`config.mk`:
```
export PLATFORM = ihp-sg13g2
export DESIGN_NAME = fwd_hazard_unit
export DESIGN_NICKNAME = d
export VERILOG_FILES = /design/src/rtl/fwd_hazard_unit.sv
export SDC_FILE = /design/constraint.sdc
export NUM_CORES = 1
export LEC_CHECK = 0
export BUFFER_PORTS_ARGS = -buffer_cell sg13g2_buf_4
export CAP_MARGIN = 0
export CORE_AREA = 18 18 82 85
export DETAILED_ROUTE_END_ITERATION = 16
export DIE_AREA = 0 0 100 103
export GPL_ROUTABILITY_DRIVEN = 0
export PLACE_DENSITY = 0.75
export SYNTH_ARGS = -nofsm -noshare
export SYNTH_HDL_FRONTEND = slang
export SYNTH_SLANG_ARGS = --single-unit
```
`constraint.sdc`:
```
create_clock -name clk -period 1.92 [get_ports clk]
set_input_delay 0.288 -clock clk [delete_from_list [all_inputs] [get_ports clk]]
set_output_delay 0.288 -clock clk [all_outputs]
set_load 0.1 [all_outputs]
```
`src/rtl/fwd_hazard_unit.sv`:
```
// Forwarding/hazard unit for the MIPS Ex stage: tracks DEPTH in-flight writes,
// selects forwarding sources, stalls on load-use; long-op scoreboard under FWD_LONG_OP_EN.
module fwd_hazard_unit #(
  parameter  int REG_AW  = 5,
  parameter  int NSRC    = 2,
  parameter  int DEPTH   = 3,
  parameter  int MAX_LAT = 8,
  localparam int SEL_W   = $clog2(DEPTH + 2),
  localparam int CNT_W   = $clog2(MAX_LAT + 1)
) (
  input  logic                    clk,
  input  logic                    rst_n,
  input  logic                    ex_valid,
  input  logic                    flush,
  input  logic [NSRC*REG_AW-1:0]  ex_src,
  input  logic [REG_AW-1:0]       ex_rd,
  input  logic                    ex_regwr,
  input  logic                    ex_load,
  input  logic                    ex_long,
  input  logic [CNT_W-1:0]        ex_lat,
  output logic [NSRC*SEL_W-1:0]   fwd_sel,
  output logic                    stall,
  output logic                    long_busy,
  output logic                    long_done,
  output logic [REG_AW-1:0]       long_rd
);

  logic              v_q    [1:DEPTH];
  logic              v_d    [1:DEPTH];
  logic [REG_AW-1:0] rd_q   [1:DEPTH];
  logic [REG_AW-1:0] rd_d   [1:DEPTH];
  logic              load_q [1:DEPTH];
  logic              load_d [1:DEPTH];

  logic [REG_AW-1:0] src [NSRC];
  logic [SEL_W-1:0]  sel [NSRC];
  logic              load_use;
  logic              long_dep;
  logic              waw;
  logic              structural;
  logic              accept;
  logic              is_long;
  logic              long_pend;

`ifdef FWD_LONG_OP_EN
  logic [CNT_W-1:0]  cnt_q, cnt_d;
  logic [REG_AW-1:0] lrd_q, lrd_d;

  assign is_long   = ex_long;
  assign long_pend = (cnt_q > CNT_W'(1));
  assign long_done = (cnt_q == CNT_W'(1));
  assign long_busy = (cnt_q != '0);
  assign long_rd   = lrd_q;

  // A new accepted long op reloads the counter even in its predecessor's done cycle.
  always_comb begin
    cnt_d = cnt_q;
    lrd_d = lrd_q;
    if (accept && ex_long && ex_regwr && (ex_rd != '0)) begin
      cnt_d = (ex_lat == '0) ? CNT_W'(1) : ex_lat;
      lrd_d = ex_rd;
    end else if (cnt_q != '0) begin
      cnt_d = cnt_q - CNT_W'(1);
    end
  end

  always_ff @(posedge clk or negedge rst_n) begin
    if (!rst_n) begin
      cnt_q <= '0;
      lrd_q <= '0;
    end else begin
      cnt_q <= cnt_d;
      lrd_q <= lrd_d;
    end
  end
`else
  logic unused_long;

  assign unused_long = ^{ex_long, ex_lat};
  assign is_long     = 1'b0;
  assign long_pend   = 1'b0;
  assign long_done   = 1'b0;
  assign long_busy   = 1'b0;
  assign long_rd     = '0;
`endif

  // Scanning from the oldest stage down lets the youngest match overwrite older ones.
  always_comb begin
    fwd_sel    = '0;
    load_use   = 1'b0;
    long_dep   = 1'b0;
    waw        = long_pend && ex_regwr && (ex_rd == long_rd);
    structural = long_pend && ex_long;
    for (int i = 0; i < NSRC; i++) begin
      src[i] = ex_src[i*REG_AW +: REG_AW];
      sel[i] = '0;
      for (int k = DEPTH; k >= 1; k--) begin
        if (v_q[k] && (rd_q[k] == src[i]) && (src[i] != '0))
          sel[i] = SEL_W'(k);
      end
      if (long_done && (long_rd == src[i]) && (src[i] != '0))
        sel[i] = SEL_W'(DEPTH + 1);
      if ((sel[i] == SEL_W'(1)) && load_q[1])
        load_use = 1'b1;
      if (long_pend && (src[i] == long_rd) && (src[i] != '0))
        long_dep = 1'b1;
      fwd_sel[i*SEL_W +: SEL_W] = sel[i];
    end
    stall  = ex_valid && !flush && (load_use || long_dep || waw || structural);
    accept = ex_valid && !stall && !flush;
  end

  always_comb begin
    v_d[1]    = accept && ex_regwr && (ex_rd != '0) && !is_long;
    rd_d[1]   = ex_rd;
    load_d[1] = ex_load;
    for (int k = 2; k <= DEPTH; k++) begin
      v_d[k]    = v_q[k-1];
      rd_d[k]   = rd_q[k-1];
      load_d[k] = load_q[k-1];
    end
  end

  always_ff @(posedge clk or negedge rst_n) begin
    if (!rst_n) begin
      for (int k = 1; k <= DEPTH; k++) begin
        v_q[k]    <= 1'b0;
        rd_q[k]   <= '0;
        load_q[k] <= 1'b0;
      end
    end else begin
      for (int k = 1; k <= DEPTH; k++) begin
        v_q[k]    <= v_d[k];
        rd_q[k]   <= rd_d[k];
        load_q[k] <= load_d[k];
      end
    end
  end

endmodule
```
Yosys cells after proc, flatten, opt, wreduce, memory -nomap -nowiden
Cells that the tools add are included.

word-level totals
  output and inout bits = 14
  word-level logic and storage cells = 48
  input port bits = 26
  register bits = 19

operators by class
  reductions and logical operators = 25
  eq/ne operators = 8
  muxes and demuxes = 8

operators with widths
  operator              count
  $eq A5 B5 Y1          6
  $logic_and A1 B1 Y1   20
  $reduce_bool A5 Y1    3
  $mux W3               3
  $eq A3 B1 Y1 const B  2
  $mux W2               3
  $logic_not A1 Y1      2
  $mux W1               2

Logic depth before layout (Yosys ltp)
Gate-level depths: netlist of run 1.

  word-level depth = 16
  depth in mapped cells = 5

Worst setup path before layout of run 1
OpenSTA, ideal clock, no wires.

  path type = input port to output port
  from = input port ex_src[3]
  to = output port fwd_sel[1]
  data required time = 1,632 ps
  path buffers = 0
  stages on the path = 4
  slack = 296 ps
  arrival time = 1,336 ps
  cells stage by stage = xor2_1 nor4_1 nand4_1 a21oi_1

between the ends
  cells in the longest elaborated chain, start to end = 6
  elaborated cells on any way between the ends = 13
  those cells by class = 3 x eq/ne; 3 x mux; 7 x reduce/logical

RTL lines
  element                           RTL line  RTL
  start: declaration                15        input logic [NSRC*REG_AW-1:0] ex_src,
  $eq A5 B5 Y1                      98        if (v_q[k] && (rd_q[k] == src[i]) && (src[i] != '0))
  $logic_and A1 B1 Y1 (2 in a row)  98
  $mux W2 (2 in a row)              98
  $mux W3 (*)                       98
  end: declaration                  21        output logic [NSRC*SEL_W-1:0] fwd_sel,

Mark *: on every way between the ends. The rest lies on a longest branch, timed or not.

Worst setup path in the final report of run 1
  from = register rd_q, in the netlist rd_d[7]
  to = output port stall

between the ends
  cells in the longest elaborated chain, start to end = 9
  elaborated cells on any way between the ends = 15
  those cells by class = 4 x eq/ne; 4 x mux; 7 x reduce/logical

RTL lines
  element                           RTL line  RTL
  start: declaration                30        logic [REG_AW-1:0] rd_q [1:DEPTH];
  start signal: indexed assignment  134       rd_q[k] <= rd_d[k];
  $eq A5 B5 Y1                      98
  $logic_and A1 B1 Y1 (2 in a row)  98
  $mux W3                           98
  $eq A3 B1 Y1                      103       if ((sel[i] == SEL_W'(1)) && load_q[1])
  $logic_and A1 B1 Y1               103
  $mux W1                           103
  $mux W1 (*)                       103
  $logic_and A1 B1 Y1 (*)           109       stall = ex_valid && !flush && (load_use || long_dep || waw || structural);
  end: declaration                  22        output logic stall,

Marked as above.

==> results.md, run 1 <==
- Die area: 10300 µm²
- Number of synthesized register bits: 19
- Aggregate global routing overflow: 0
- Final worst path period need: approximately 1.6 ns
- CTS Sinks: 19
- Cells after Synth: 90
- Multi-input combinational cell area: 746 µm²
- VDD IR-drop max: 3.24 mV
- Number of max-capacitance violations reported: 0
- Result of the run: complete, no violations
- Main area contributors after synthesis: sg13g2_dfrbpq_1 53%, sg13g2_xor2_1 20%, sg13g2_xnor2_1 4.9%
- Number of buffers inserted for hold repair after clock tree synthesis: 0
- Post-layout instance area: 2180 µm²
- First-pass GRT wire length: 5170 µm
- Count of antenna diodes in the layout: 0
- Sequential cell area fraction in the yosys report: ~53%
- Worst Path Max Fanout: 3
- Cell area after placement: 2130 µm²
- Average wire per standard cell: 27.3 µm
- Number of standard-cell rows in the floorplan: 17
- Resize count post-CTS: 0
- Path type of the worst setup path: flip-flop to primary output
- Core Region: between 4000 and 5000 µm²
- Library cell occupying the most area in the post-synthesis netlist: sg13g2_dfrbpq_1
- Synth top area share: 52.9%
- Final TNS setup: 0 ns
- Initial antenna violation count: 0
- Maximum buffer depth of the clock tree: 2
- Crit path to: stall
- Post-CTS Setup Repair Bufs: 0
- Via Count: 679
- Top post-synthesis cells by count: 24 x sg13g2_xor2_1, 19 x sg13g2_dfrbpq_1, 9 x sg13g2_buf_1, 7 x sg13g2_nor4_1
- Worst reg-to-reg setup slack: 0.91 ns
- Count leader, synth: sg13g2_xor2_1
- Max-slew violations: 0
- CP Capture Type: primary output
- Syn_area_per_cell: 19.6 µm²
- R2R depth: 5
- Post-synthesis instance area: between 1500 and 2000 µm²
- Yosys cell types: 15
- Count of endpoints failing hold in the final timing report: 0
- Worst rel slew slack: 91.4%
- Inserted Clock Buffers: 5
- Clk Latency, worst-skew pair: 0.18 ns
- Number of filler instances in the final layout: approximately 230
- TritonCTS clock tree: done
- Antenna violation net count after detailed routing: 0
- Launch point of the worst reg-to-reg path: rd_d[7]
- Pins over their fanout limit: 0
- Static leakage power: 131 nW
- Via count of the first global-routing pass: 751
- Final WS setup: around 0.32 ns
- H-tree lvl count: 2
- Clock transition at the registers of the reported paths: 0.05 ns
- Pre-CTS setup slack: 0.364 ns
- Power after layout: 0.000797 W
- Area growth from synthesis to final layout: 23.9%
- Reg-to-Reg End: v_d[1]
- Overall fraction of global-route tracks in use: 4.91%
- Count of yosys warnings during synthesis: 1
- Number of nets in the layout: 149
- Setup clock skew after layout: approximately 0.0019 ns
- Die Width: approximately 100 µm
- Data arrival time of the critical path: approximately 1.3 ns
- Required time at the endpoint of the critical path: 1.63 ns
- Achievable clock frequency: 0.624 GHz
- Number of DRC markers in iteration 0: 45
- Tightest Pin Transition: 0.216 ns
- Effective utilization at floorplan: 43.2%
- Start point of the critical path: rd_d[7]
- Routed WL: 3330 µm
- Floorplan die height: a little over 100 µm
- I/O pins: 40
- Average via count per standard cell: 5.57
- Combined flip-flop and latch cell area: between 900 and 1000 µm²
- Iteration count of the initial detailed-routing pass: 4
- Kind of start point of the critical path: flip-flop
- Tap cell instance count: 0
- Pin count of the biggest net entering global routing: 9
- Final period util: 83.4%
- DRC violation count after routing: 0
- Setup violators final: 0
- Most common flop cell mapped by yosys: sg13g2_dfrbpq_1
- RSZ-0062 raised after global routing: no
- IO Port Bufs: 25
- Root buffer cell: sg13g2_buf_2
- Hpwl dp: 2770 µm
- Pwr dens: 366 nW/µm²
- Class of the tightest hold or removal check: primary input to flip-flop
- Ratio of cells with drive above 1 in the final layout: 26.2%
-- through the flow --
step	util (%)	hold WS, ns	instances
after global routing	53.6	0.162	122
after detailed placement	52.3	0.210	116
final	53.6	0.188	122
after floorplan	-	0.203	98
after global placement	52.3	0.209	116
after CTS	53.6	0.181	122
-- worst min-delay path by stage --
stage	from	cells after the start	to	slack [ns]
floorplan	v_d[1]	0	v_d[0]	0.20
CTS	ex_load	1	load_d[1]	0.18
global placement	v_d[0]	0	v_q[0]	0.21
global route	ex_rd[1]	1	rd_d[6]	0.16
detailed placement	v_d[0]	0	v_q[0]	0.21
finish	ex_load	1	load_d[1]	0.19
-- power by group --
part	switching, W	total, W	internal [W]
sequential	0.00000986	0.000550	0.000540
combinational	0.0000706	0.000116	0.0000453
clock	0.0000777	0.000131	0.0000532
-- final cells by class --
cell class,count,area share (%)
Timing Repair Buffer,27,17.3
Tie cell,9,3.00
Multi-Input combinational cell,59,34.2
Sequential cell,19,42.7
Clock buffer,5,2.08
Inverter,2,0.499
Clock inverter,1,0.250
-- placed cells by master (no fill, tap or decap), types with 2 or more instances in the layout --
cell,n
sg13g2_a21oi_1,3
sg13g2_buf_1,2
sg13g2_buf_2,5
sg13g2_buf_4,25
sg13g2_dfrbpq_1,19
sg13g2_inv_1,3
sg13g2_nand2_1,3
sg13g2_nand2b_1,5
sg13g2_nand4_1,6
sg13g2_nor4_1,7
sg13g2_nor4_2,2
sg13g2_tielo,9
sg13g2_xnor2_1,6
sg13g2_xor2_1,24
-- per-layer routing --
layer | share of wire, % | up-vias | GRT usage (%) | wire length (µm)
Metal1 | - | 368 | - | -
Metal2 | 52 | 297 | 12.1 | 1730
Metal3 | 46 | 14 | 7.92 | 1540
Metal4 | 1.7 | 0 | 0 | 58
Metal5 | 0 | - | 0 | 0
-- critical path: stages (launching register included) --
cell	delay [ns]
sg13g2_dfrbpq_1	0.21
sg13g2_xor2_1	0.12
sg13g2_nor4_2	0.15
sg13g2_nand4_1	0.23
sg13g2_nand2_1	0.11
sg13g2_and3_1	0.14
sg13g2_buf_4	0.17
-- registers in the layout (all words and copies together) (netlist names) --
register  flops
load_d        1
rd_d         10
rd_q          5
v_d           2
v_q           1
-- cells by family (layout without fill, tap and decap cells) --
group | count (synthesis) | after routing | share of synthesized area, %
xor gates and xnor gates | 30 | 30 | 24.7
and+or+nand+nor | 26 | 26 | 16.1
DFF | 19 | 19 | 52.9
buffers and inverters | 11 | 35 | 4.33
AOI/OAI and AO/OA | 3 | 3 | 1.55
other | 1 | 9 | 0.412
Note: power is estimated with default switching activity, not from simulation.
==> inputs of run 2 (changes only) <==
- clock period: 1.92 -> 1.6 ns (I/O delays scaled with it)
==> results.md, run 2 (synthesis results as in run 1) <==
- Clock transition at the registers of the reported paths: 0.05 ns (about the same)
- Static leakage power: 132 nW (+0.47%)
- Aggregate global routing overflow: 0 (unchanged)
- Reg-to-Reg End: v_d[1]
- Initial antenna violation count: 0 (unchanged)
- Average wire per standard cell: 26.3 µm (-3.8%)
- Hold wc startpoint: ex_load
- Ratio of cells with drive above 1 in the final layout: 25.8% (-0.42 points)
- Path type of the worst setup path: flip-flop to primary output
- DRC violation count after routing: 0 (unchanged)
- Average via count per standard cell: 5.36 (-3.6%)
- Most common library cell in the layout ignoring fill and taps: sg13g2_buf_4
- RSZ-0062 raised after global routing: no
- Core Region: 4070 µm² (unchanged)
- Worst reg-to-reg setup slack: 0.70 ns (-0.21 ns)
- Clk Latency, worst-skew pair: 0.18 ns (about the same)
- IO Port Bufs: 25 (unchanged)
- Final worst path period need: around 1.4 ns
- Class of the tightest hold or removal check: primary input to flip-flop
- Share of the core filled with cells: 53.9% (+0.36 points)
- Count of antenna diodes in the layout: 0 (unchanged)
- Final period util: 90.2%
- Number of filler instances in the final layout: 225 (-1.7%)
- Count of cells along the worst hold path: 1 (unchanged)
- Maximum buffer depth of the clock tree: 2 (unchanged)
- Tightest Pin Transition: 0.223 ns (+0.00685 ns)
- Worst Path Max Fanout: 3 (unchanged)
- Tap cell instance count: 0 (unchanged)
- Area growth from synthesis to final layout: 24.7%
- Result of the run: complete, no violations
- Inserted Clock Buffers: 5 (unchanged)
- VDD IR-drop max: 1.99 mV (-38%)
- Final TNS setup: 0 ns (unchanged)
- Setup clock skew after layout: 0.00274 ns (+0.000858 ns)
- Achievable clock frequency: slightly below 0.7 GHz
- Max-slew violations: 0 (unchanged)
- Resize count post-CTS: 0 (unchanged)
- Kind of start point of the critical path: flip-flop
- Floorplan die height: 103 µm (unchanged)
- Number of DRC markers in iteration 0: 68 (+51%)
- R2R depth: 5 (unchanged)
- Hpwl dp: 2770 µm (+0.22%)
- Cell area after placement: 2140 µm² (+0.34%)
- Antenna violation net count after detailed routing: 0 (unchanged)
- Post-layout instance area: 2200 µm² (+0.67%)
- Die Width: 100 µm (unchanged)
- Multi-input combinational cell area: 746 µm² (unchanged)
- CP Capture Type: primary output
- TritonCTS clock tree: done
- Via Count: 665 (-2.1%)
- Min Hold Slack: 0.137 ns (-0.0505 ns)
- Leading cell types in the layout, fill and taps excluded: 25 x sg13g2_buf_4, 24 x sg13g2_xor2_1, 19 x sg13g2_dfrbpq_1, 9 x sg13g2_tielo, 7 x sg13g2_nor4_1
- Max reg flops: 10 (unchanged)
- Pwr dens: 436 nW/µm² (+19%)
- Die area: 10300 µm² (unchanged)
- Effective utilization at floorplan: 43.2% (unchanged)
- Pins over their fanout limit: 0 (unchanged)
- End of the worst hold path: load_d[1]
- H-tree lvl count: 2 (unchanged)
- Pin count of the biggest net entering global routing: 9 (unchanged)
- Number of nets in the layout: 151 (+1.3%)
- I/O pins: 40 (unchanged)
- Iteration count of the initial detailed-routing pass: 3 (-1)
- Worst rel slew slack: 91.1% (-0.27 points)
- Number of standard-cell rows in the floorplan: 17 (unchanged)
- Via count of the first global-routing pass: 797 (+6.1%)
- Routed WL: 3260 µm (-2.3%)
- Setup violators final: 0 (unchanged)
- Count of endpoints failing hold in the final timing report: 0 (unchanged)
- First-pass GRT wire length: 5410 µm (+4.6%)
- Number of max-capacitance violations reported: 0 (unchanged)
- Combined flip-flop and latch cell area: 931 µm² (unchanged)
- Overall fraction of global-route tracks in use: 5.06% (+0.15 points)
- Root buffer cell: sg13g2_buf_2
- CTS Sinks: 19 (unchanged)
- Required time at the endpoint of the critical path: 1.36 ns (-0.27 ns)
- Data arrival time of the critical path: 1.20 ns (-0.11 ns)
- Launch point of the worst reg-to-reg path: rd_d[7]
[run 2: critical path: stages, from the launching register on]
cell             delay, ns
sg13g2_dfrbpq_1       0.21
sg13g2_xor2_1         0.12
sg13g2_nor4_2         0.15
sg13g2_nand4_1        0.16
sg13g2_nand2_1        0.09
sg13g2_and3_1         0.13
sg13g2_buf_4          0.16
[run 2: routing by layer]
metal / share of wire [%] / routed length [µm] / GRT usage [%] / vias up
Metal1: - / - / - / 373
Metal2: 51 / 1650 / 12.3 / 278
Metal3: 46 / 1490 / 7.99 / 14
Metal4: 3.5 / 113 / 0.368 / 0
Metal5: 0 / 0 / 0 / -
[run 2: where the power goes]
group | switching [W] | internal, W
logic | 0.0000839 | 0.0000544
clock network | 0.0000955 | 0.0000639
registers | 0.0000117 | 0.000648
[run 2: worst max path at each step]
stage | from | cells after the start | to | slack, ns
after floorplan | ex_src[3] | 4 | fwd_sel[1] | 0.07
after global placement | ex_src[1] | 7 | stall | 0.17
after detailed placement | ex_src[1] | 7 | stall | 0.16
after CTS | rd_d[7] | 6 | stall | 0.06
after global routing | rd_q[2] | 6 | fwd_sel[3] | 0.02
final | rd_d[7] | 6 | stall | 0.16
[run 2: per-stage QoR]
| step | cells | worst slack (ns) | power, W |
|---|---|---|---|
| after floorplan | 98 | 0.0718 | 0.000757 |
| after global placement | 117 | 0.175 | 0.000803 |
| after detailed placement | 117 | 0.156 | 0.000807 |
| after CTS | 123 | 0.0564 | 0.000964 |
| after global routing | 124 | 0.0189 | 0.000999 |
| final | 124 | 0.157 | 0.000958 |
[run 2: layout make-up]
type / count / area share, %
clock buffer: 5 / 2.07
clock inverter: 1 / 0.248
inverter: 2 / 0.496
multi-input combinational: 59 / 34.0
sequential: 19 / 42.4
tie: 9 / 2.98
timing repair buffer: 29 / 17.9
[run 2: timing repair]
action,4_1_cts,5_1_grt
hold buffers,0,0
endpoints found under the setup margin,0,1
setup buffers,0,1
==> inputs of run 3 (changes only) <==
- CORE_AREA: 18 18 82 85 -> 18 18 90 93
- DIE_AREA: 0 0 100 103 -> 0 0 108 111
- PLACE_DENSITY: 0.75 -> 0.62
==> results.md, run 3 (synthesis results as in run 1) <==
- Result of the run: complete, no violations
- RSZ-0062 raised after global routing: no
- Count of endpoints failing hold in the final timing report: 0 (unchanged)
- CTS Sinks: 19 (unchanged)
- IO Port Bufs: 25 (unchanged)
- DRC violation count after routing: 0 (unchanged)
- Tap cell instance count: 0 (unchanged)
- Hpwl dp: 2750 µm (-0.84%)
- Ratio of cells with drive above 1 in the final layout: 25.8% (unchanged)
- Pwr dens: 459 nW/µm² (+5.2%)
- Number of standard-cell rows in the floorplan: 19 (+2)
- Pre-CTS setup slack: 0.234 ns (+0.0781 ns)
- Worst reg-to-reg setup slack: 0.69 ns (about the same)
- Aggregate global routing overflow: 0 (unchanged)
- Tightest Pin Transition: 0.215 ns (-0.00825 ns)
- Required time at the endpoint of the critical path: 1.36 ns (about the same)
- Core Region: 5140 µm² (+26%)
- Area growth from synthesis to final layout: 26.3%
- Routed WL: 3220 µm (-1.2%)
- Via Count: 695 (+4.5%)
- Count of cells along the worst hold path: 1 (unchanged)
- Die area: 12000 µm² (+16%)
- CP Capture Type: primary output
- Root buffer cell: sg13g2_buf_4
- Average via count per standard cell: 5.60 (+4.5%)
- Launch point of the worst reg-to-reg path: rd_d[6]
- Pins over their fanout limit: 0 (unchanged)
- Number of filler instances in the final layout: 323 (+44%)
- Number of buffers inserted for hold repair after clock tree synthesis: 0 (unchanged)
- Multi-input combinational cell area: 746 µm² (unchanged)
- Path type of the worst setup path: flip-flop to primary output
- Clock transition at the registers of the reported paths: 0.04 ns (about the same)
- Initial antenna violation count: 0 (unchanged)
- Most common library cell in the layout ignoring fill and taps: sg13g2_buf_4
- Die Width: 108 µm (+8.0%)
- I/O pins: 40 (unchanged)
- Count of antenna diodes in the layout: 0 (unchanged)
- Hold wc startpoint: ex_load
- Number of max-capacitance violations reported: 0 (unchanged)
- Layer carrying the most global-route usage: Metal2
- VDD IR-drop max: 3.14 mV (+58%)
- Number of DRC markers in iteration 0: 31 (-54%)
- Number of nets in the layout: 151 (unchanged)
- Pin count of the biggest net entering global routing: 9 (unchanged)
- Iteration count of the initial detailed-routing pass: 4 (+1)
- Final worst path period need: 1.46 ns (+0.0139 ns)
- Inserted Clock Buffers: 5 (unchanged)
- Combined flip-flop and latch cell area: 931 µm² (unchanged)
- Floorplan die height: 111 µm (+7.8%)
- Maximum buffer depth of the clock tree: 2 (unchanged)
- Effective utilization at floorplan: 34.3% (-9.0 points)
- Metal2 Use GR: 10.2% (-2.1 points)
- Overall fraction of global-route tracks in use: 4.09% (-0.97 points)
- Worst Path Max Fanout: 3 (unchanged)
- Global Route Metal3 Usage: 6.69% (-1.3 points)
- Class of the tightest hold or removal check: primary input to flip-flop
- Reg-to-Reg End: v_d[1]
- Resize count post-CTS: 0 (unchanged)
- Global-route Metal4 utilization: 0% (-0.37 points)
- Achievable clock frequency: 0.686 GHz (-0.95%)
- Antenna violation net count after detailed routing: 0 (unchanged)
- Max-slew violations: 0 (unchanged)
- TritonCTS clock tree: done
- Leading cell types in the layout, fill and taps excluded: 30 x sg13g2_buf_4, 24 x sg13g2_xor2_1, 19 x sg13g2_dfrbpq_1, 9 x sg13g2_tielo, 7 x sg13g2_nor4_1
- H-tree lvl count: 2 (unchanged)
- Data arrival time of the critical path: 1.22 ns (+0.02 ns)
- Max reg flops: 10 (unchanged)
- First-pass GRT wire length: 5150 µm (-4.8%)
- Kind of start point of the critical path: flip-flop
- Post-CTS Setup Repair Bufs: 0 (unchanged)
- Via count of the first global-routing pass: 762 (-4.4%)
- R2R depth: 5 (unchanged)
- End of the worst hold path: load_d[1]
- Final WS setup: 0.143 ns (-0.0139 ns)
- Static leakage power: 193 nW (+47%)
- Final TNS setup: 0 ns (unchanged)
- Setup clock skew after layout: 0.00272 ns (-0.0000214 ns)
- Worst rel slew slack: 91.4% (+0.33 points)
- Clk Latency, worst-skew pair: 0.18 ns (about the same)
- Final period util: 91.1% (+0.87 points)
- Setup violators final: 0 (unchanged)
- Average wire per standard cell: 25.9 µm (-1.2%)
run 3: layer usage:
layer   wire length, µm  part of all wire, %  vias to the layer above
Metal3             1580                   49                        6
Metal1                -                    -                      374
Metal2             1610                   50                      315
Metal5                0                    0                        -
Metal4               31                 0.96                        0
run 3: where the power goes:
| part | internal (W) | total, W | switching (W) |
|---|---|---|---|
| logic | 0.0000544 | 0.000138 | 0.0000835 |
| clock network | 0.000117 | 0.000220 | 0.000103 |
| registers | 0.000651 | 0.000663 | 0.0000121 |
| total | 0.000822 | 0.00102 | 0.000198 |
run 3: per-stage QoR:
step | cells | total power (W) | util, % | hold WS (ns) | area (µm²)
2_1_floorplan | 98 | 0.000757 | - | 0.203 | 1820
3_3_place_gp | 118 | 0.000804 | 41.8 | 0.212 | 2140
3_5_place_dp | 118 | 0.000806 | 41.8 | 0.216 | 2140
4_1_cts | 124 | 0.00102 | 43.3 | 0.138 | 2220
5_1_grt | 124 | 0.00105 | 43.3 | 0.130 | 2220
6_report | 124 | 0.00102 | 43.3 | 0.142 | 2220
run 3: critical path, cell delays in order, from the launching register on:
cell and delay, ns:
sg13g2_dfrbpq_1 0.21, sg13g2_xor2_1 0.12, sg13g2_nor4_2 0.15, sg13g2_nand4_1 0.16, sg13g2_nand2_1 0.09, sg13g2_and3_1 0.14, sg13g2_buf_4 0.17
run 3: worst max path at each step:
stage | to | slack (ns) | start
after CTS | stall | 0.13 | rd_d[6]
after detailed placement | stall | 0.23 | ex_src[6]
after floorplan | fwd_sel[1] | 0.07 | ex_src[3]
final | stall | 0.14 | rd_d[6]
after global placement | stall | 0.21 | ex_src[1]
after global routing | stall | 0.03 | rd_d[6]
run 3: layout make-up:
type,instances,area share (%)
clock buffer,5,3.27
timing repair buffer,29,17.6
clock inverter,1,0.245
multi-input combinational,59,33.6
tie,9,2.94
inverter,2,0.490
sequential,19,41.9
